--- config.mk ---
export PLATFORM = ihp-sg13g2
export DESIGN_NAME = spi_master_gen
export DESIGN_NICKNAME = d
export VERILOG_FILES = /design/src/rtl/spi_pkg.sv /design/src/rtl/spi_tick_gen.sv /design/src/rtl/spi_master_gen.sv
export SDC_FILE = /design/constraint.sdc
export NUM_CORES = 1
export LEC_CHECK = 0
export BUFFER_PORTS_ARGS = -buffer_cell sg13g2_buf_2
export CELL_PAD_IN_SITES_DETAIL_PLACEMENT = 2
export CELL_PAD_IN_SITES_GLOBAL_PLACEMENT = 2
export CORE_UTILIZATION = 44
export DETAILED_ROUTE_END_ITERATION = 10
export PLACE_DENSITY_LB_ADDON = 0.1
export SYNTH_ARGS = -nofsm -noshare
export SYNTH_HDL_FRONTEND = slang
export SYNTH_HIERARCHICAL = 1
export SYNTH_SLANG_ARGS = --single-unit
--- constraint.sdc ---
create_clock -name clk -period 6.9 [get_ports clk]
set_clock_uncertainty 0.1 [all_clocks]
set_input_delay 0.69 -clock clk [delete_from_list [all_inputs] [get_ports clk]]
set_output_delay 0.69 -clock clk [all_outputs]
set_load 0.01 [all_outputs]
--- src/rtl/spi_pkg.sv ---
// Shared SPI master definitions: FSM state encoding and the {cpol,cpha} mode constants.
package spi_pkg;

    typedef enum logic [2:0] {
        IDLE,
        SETUP,
        SHIFT,
        WAIT,
        TEARDOWN
    } spi_state_t;

    // Mode encoding is {cpol, cpha}
    localparam logic [1:0] MODE0 = 2'b00;
    localparam logic [1:0] MODE1 = 2'b01;
    localparam logic [1:0] MODE2 = 2'b10;
    localparam logic [1:0] MODE3 = 2'b11;

    function automatic logic [1:0] mode_encode(input logic cpol, input logic cpha);
        return cpol ? (cpha ? MODE3 : MODE2) : (cpha ? MODE1 : MODE0);
    endfunction

    function automatic logic mode_cpha(input logic [1:0] mode);
        return (mode == MODE1) || (mode == MODE3);
    endfunction

endpackage

--- src/rtl/spi_tick_gen.sv ---
// Half-period tick generator: one-cycle tick every max(div,1) clk cycles, restartable by clear.
module spi_tick_gen #(
    parameter int DIV_W = 16
) (
    input  logic             clk,
    input  logic             reset,
    input  logic             clear,
    input  logic [DIV_W-1:0] div,
    output logic             tick
);

    logic [DIV_W-1:0] cnt_reg;
    logic [DIV_W-1:0] limit;

    // A divider of zero behaves exactly like a divider of one.
    assign limit = (div == '0) ? '0 : div - DIV_W'(1);
    assign tick  = (cnt_reg == limit);

    always_ff @(posedge clk or negedge reset) begin
        if (!reset) begin
            cnt_reg <= '0;
        end else if (clear || tick) begin
            cnt_reg <= '0;
        end else begin
            cnt_reg <= cnt_reg + DIV_W'(1);
        end
    end

endmodule

--- src/rtl/spi_master_gen.sv ---
// SPI master for display-style links: per-word handshake, bursts under one chip select,
// mode/divider locked for the whole burst, data/command line and display reset.
module spi_master_gen
    import spi_pkg::*;
#(
    parameter int DATA_W = 8,
    parameter int DIV_W  = 16
) (
    input  logic              clk,
    input  logic              reset,
    input  logic [DIV_W-1:0]  div_factor,
    input  logic              cpol,
    input  logic              cpha,
    input  logic              lsb_first,
    input  logic              start,
    input  logic [DATA_W-1:0] data_in,
    input  logic              command,
    input  logic              last,
    input  logic              miso,
    output logic              ready,
    output logic              busy,
    output logic              done,
    output logic [DATA_W-1:0] data_out,
    output logic              sclk,
    output logic              mosi,
    output logic              sce,
    output logic              dc,
    output logic              rst
);

    localparam int EW = $clog2(2 * DATA_W) + 1;
    localparam logic [EW-1:0] LAST_EDGE = EW'(2 * DATA_W - 1);

    spi_state_t state_reg, state_next;

    logic [DIV_W-1:0]  div_reg;
    logic [1:0]        mode_reg;
    logic              lsb_reg, last_reg;
    logic [DATA_W-1:0] tx_reg, rx_reg, data_out_reg, rx_next;
    logic [EW-1:0]     edge_cnt_reg;
    logic              sclk_reg, mosi_reg, sce_reg, dc_reg, rst_reg, done_reg;
    logic              tick, accept, shift_tick, last_edge, odd_edge;
    logic              cpha_lock, cpha_now, lsb_now, drive_edge, sample_edge;

    function automatic logic first_bit(input logic [DATA_W-1:0] v, input logic lsb);
        return lsb ? v[0] : v[DATA_W-1];
    endfunction

    function automatic logic [DATA_W-1:0] shift_out(input logic [DATA_W-1:0] v, input logic lsb);
        return lsb ? (v >> 1) : (v << 1);
    endfunction

    spi_tick_gen #(.DIV_W(DIV_W)) u_tick (
        .clk   (clk),
        .reset (reset),
        .clear (accept),
        .div   (div_reg),
        .tick  (tick)
    );

    // The first word of a burst uses the live mode inputs; later words use the locked copy.
    assign cpha_lock   = mode_cpha(mode_reg);
    assign cpha_now    = (state_reg == IDLE) ? cpha : cpha_lock;
    assign lsb_now     = (state_reg == IDLE) ? lsb_first : lsb_reg;
    assign accept      = start && ready;
    assign shift_tick  = (state_reg == SHIFT) && tick;
    assign last_edge   = (edge_cnt_reg == LAST_EDGE);
    assign odd_edge    = ~edge_cnt_reg[0];
    assign drive_edge  = shift_tick && (cpha_lock ? odd_edge : (!odd_edge && !last_edge));
    assign sample_edge = shift_tick && (cpha_lock ? !odd_edge : odd_edge);
    assign rx_next     = lsb_reg ? {miso, rx_reg[DATA_W-1:1]} : {rx_reg[DATA_W-2:0], miso};

    always_ff @(posedge clk or negedge reset) begin
        if (!reset) begin
            state_reg <= IDLE;
        end else begin
            state_reg <= state_next;
        end
    end

    always_comb begin
        state_next = state_reg;
        unique case (state_reg)
            IDLE:     if (accept) state_next = SETUP;
            SETUP:    if (tick) state_next = SHIFT;
            SHIFT:    if (tick && last_edge) state_next = last_reg ? TEARDOWN : WAIT;
            WAIT:     if (accept) state_next = SETUP;
            TEARDOWN: if (tick) state_next = IDLE;
            default:  state_next = IDLE;
        endcase
    end

    // rst_reg gates ready so nothing is accepted in the cycle reset is released.
    always_comb begin
        ready = ((state_reg == IDLE) || (state_reg == WAIT)) && rst_reg;
        busy  = (state_reg != IDLE);
    end

    always_ff @(posedge clk or negedge reset) begin
        if (!reset) begin
            div_reg      <= '0;
            mode_reg     <= MODE0;
            lsb_reg      <= 1'b0;
            last_reg     <= 1'b0;
            tx_reg       <= '0;
            rx_reg       <= '0;
            data_out_reg <= '0;
            edge_cnt_reg <= '0;
            sclk_reg     <= 1'b0;
            mosi_reg     <= 1'b0;
            sce_reg      <= 1'b1;
            dc_reg       <= 1'b0;
            rst_reg      <= 1'b0;
            done_reg     <= 1'b0;
        end else begin
            rst_reg  <= 1'b1;
            done_reg <= 1'b0;
            if (accept) begin
                if (state_reg == IDLE) begin
                    div_reg  <= div_factor;
                    mode_reg <= mode_encode(cpol, cpha);
                    lsb_reg  <= lsb_first;
                    sclk_reg <= cpol;
                end
                dc_reg       <= command;
                last_reg     <= last;
                sce_reg      <= 1'b0;
                edge_cnt_reg <= '0;
                if (!cpha_now) begin
                    mosi_reg <= first_bit(data_in, lsb_now);
                    tx_reg   <= shift_out(data_in, lsb_now);
                end else begin
                    tx_reg   <= data_in;
                end
            end
            if (shift_tick) begin
                sclk_reg     <= ~sclk_reg;
                edge_cnt_reg <= edge_cnt_reg + EW'(1);
                if (sample_edge) rx_reg <= rx_next;
                if (drive_edge) begin
                    mosi_reg <= first_bit(tx_reg, lsb_reg);
                    tx_reg   <= shift_out(tx_reg, lsb_reg);
                end
                // With cpha=1 the final edge is also the last sample edge.
                if (last_edge) begin
                    done_reg     <= 1'b1;
                    data_out_reg <= sample_edge ? rx_next : rx_reg;
                end
            end
            if ((state_reg == TEARDOWN) && tick) sce_reg <= 1'b1;
        end
    end

    assign done     = done_reg;
    assign data_out = data_out_reg;
    assign sclk     = sclk_reg;
    assign mosi     = mosi_reg;
    assign sce      = sce_reg;
    assign dc       = dc_reg;
    assign rst      = rst_reg;

endmodule
==> metrics.txt <==
Seq/Total Area, Yosys=44.9%; Final Util=49.9%; detailed-route via count=3451; layout cell share with drive strength beyond 1=16.4%; commonest non-fill, non-tap cells in the layout=dfrbpq_1 (73), mux2_1 (62), buf_2 (48); core area=0.0177 mm²; Worst path slowest cell=nand4_1; post-route cell area=0.00884 mm²; max-fanout violation count=1; slew margin rel.=83.7%; Mean Syn Cell Area=17.8 µm²; Tapcells=0; I/O Buffers=48; register bit count reported by yosys=73; cts bufs inserted=17; Fin Hold WS=0.216 ns; Clock Latency Late Sink=0.33 ns; Max clock buf depth=2; status=complete, but fails checks; first-pass GRT wire length=26.0 mm; Initial Utilization=44.9%; fillers=1113; count of unique library cells instantiated by Yosys=37; Post-Route WL=16.3 mm; Slew @ Worst Pin=0.409 ns; HP Class=register to register; hpwl dp=12.4 mm; Pre-antenna DRT Iters=4; initial antenna violation count=0; Cell Area, Synth=0.00796 mm²; most common cell after layout, fill and taps aside=dfrbpq_1; Slew Viols, Final=0; Final period util=50.4%; Fmax=288 MHz; Final Critical Period=3.48 ns; Power Density=176 mW/mm²; die height=169 µm; Area after DPL=0.00841 mm²; number of global-route vias before repair=3867; CP top delay family=simple AND/OR/NAND/NOR gates; final hold violations=0; Worst IR Drop VDD=4300 µV; Worst EP arrival=3.57 ns; starting DRC count in detailed routing=132; I/O Pins=49; placed instance count=511; worst reg-to-reg setup slack=3.42 ns; die area=0.0287 mm²; clock sink count=73; Total GRT Usage=7.94%; Worst Setup End Kind=register; cells after synthesis=446; final setup vio count=0; synth warn=4; violated checks=max-fanout violations; Crit Path Category=register to register; post-DR wirelength/cell=30.5 µm; critical path peak fanout=8; Die Span X=169 µm; setup ws final=3.42 ns; setup TNS=0 ns; area occupied by multi-input gates=0.00402 mm²; Post-Layout Cell Count=535; post-CTS setup buffer count=0; leading post-synthesis cells by cell area=dfrbpq_1 (45%), mux2_1 (14%), xnor2_1 (3.6%); antenna viol nets, final=0; # rows=35; RSZ-0062 raised after global routing=no; Post-Place Worst Slack=3.54 ns; Buf/Inv on CP=3; Net Count, Synth=479; H-tree Lvls=4; drt drc=0; largest area contributor in the netlist=dfrbpq_1; CTS resizes=0; P_leak=589 nW; CP peak stage delay=0.36 ns; most used cell, CP=buf_1; Post-CTS Hold Buffers=0; Design Power=1.55 mW; Final Wtd Congestion=0.523; CTS Root Cell=buf_4; clock transition at the registers of the reported paths=0.03 ns; area grow syn2layout=11.1%; number of vias per cell=6.45; crit path launch type=register; CTS tree=built; number of nets in the layout=563; ys flop type=dfrbpq_1; Register Area=0.00358 mm²; ANT cells=0; crit-path cells=nor4_2 > nand4_1 > or3_1 > and3_1 > or4_1 > nor4_2 > and2_1 > nor2b_1 > nand2_2 > buf_1 > nor3_2 > buf_1 > buf_1 > a21oi_1 > a22oi_1; worst path required time=7.00 ns; pin count of the biggest net entering global routing=17; Max-Cap Viols=0; share of the synthesized area in the top cell type=44.9%; grt total ovfl=0
[area by class of cell]
class | count | area share, %
clock buffer | 17 | 4.43
clock inverter | 7 | 0.431
inverter | 18 | 1.25
multi-input combinational | 335 | 45.5
sequential | 73 | 40.5
tie | 1 | 0.0821
timing repair buffer | 84 | 7.88
[Yosys cell counts (6+ instances only)]
cell type / n
xnor2_1: 20
inv_1: 17
a221oi_1: 7
nand4_1: 7
nand3_1: 20
nand2b_1: 27
buf_1: 6
mux2_1: 62
buf_2: 6
xor2_1: 13
nor2_1: 20
nand2_1: 23
nor2b_1: 11
nand3b_1: 7
a21oi_2: 10
o21ai_1: 28
a22oi_1: 10
dfrbpq_1: 73
and2_1: 11
a21oi_1: 24
[layer usage]
metal	vias to the layer above	global-route usage [%]	routed length, µm
Metal2	1620	21.5	9560
Metal4	0	0.0318	186
Metal3	24	11.4	6560
Metal5	-	0	0
Metal1	1807	-	-
[power breakdown]
group          internal [mW]  switching, mW  total, mW
logic                  0.228          0.243      0.471
registers              0.705         0.0805      0.785
clock network          0.177          0.119      0.297
total                   1.11          0.442       1.55
[worst reg2reg max path, stage by stage (launching register included)]
cell	delay (ns)
dfrbpq_1	0.22
nor4_2	0.25
nand4_1	0.36
or3_1	0.24
and3_1	0.10
or4_1	0.21
nor4_2	0.36
and2_1	0.21
nor2b_1	0.22
nand2_2	0.17
buf_1	0.17
nor3_2	0.22
buf_1	0.18
buf_1	0.18
a21oi_1	0.06
a22oi_1	0.09
[final timing paths]
| check | cells after the start | from | endpoint |
|---|---|---|---|
| max | 15 | div_reg[3] | tx_reg[3] |
| min | 1 | data_out[3] | data_out[3] |
| max reg2reg | 15 | div_reg[3] | tx_reg[3] |
| min reg2reg | 1 | data_out[3] | data_out[3] |
| max in group asynchronous | 5 | reset | u_tick/cnt_reg[9] |
| min in group asynchronous | 1 | reset | data_out[4] |
[kinds of logic (layout without fill, tap and decap cells)]
kind of cell,Yosys count,count (layout),share of synthesized area [%]
buffers and inverters,37,126,4.47
XOR/XNOR,33,33,6.02
multiplexers,63,63,14.4
AO/OA/AOI/OAI,82,82,10.9
AND/OR/NAND/NOR,157,157,19.2
flip-flops,73,73,44.9
other,1,1,0.0912
Note: power is estimated with default switching activity, not from simulation.
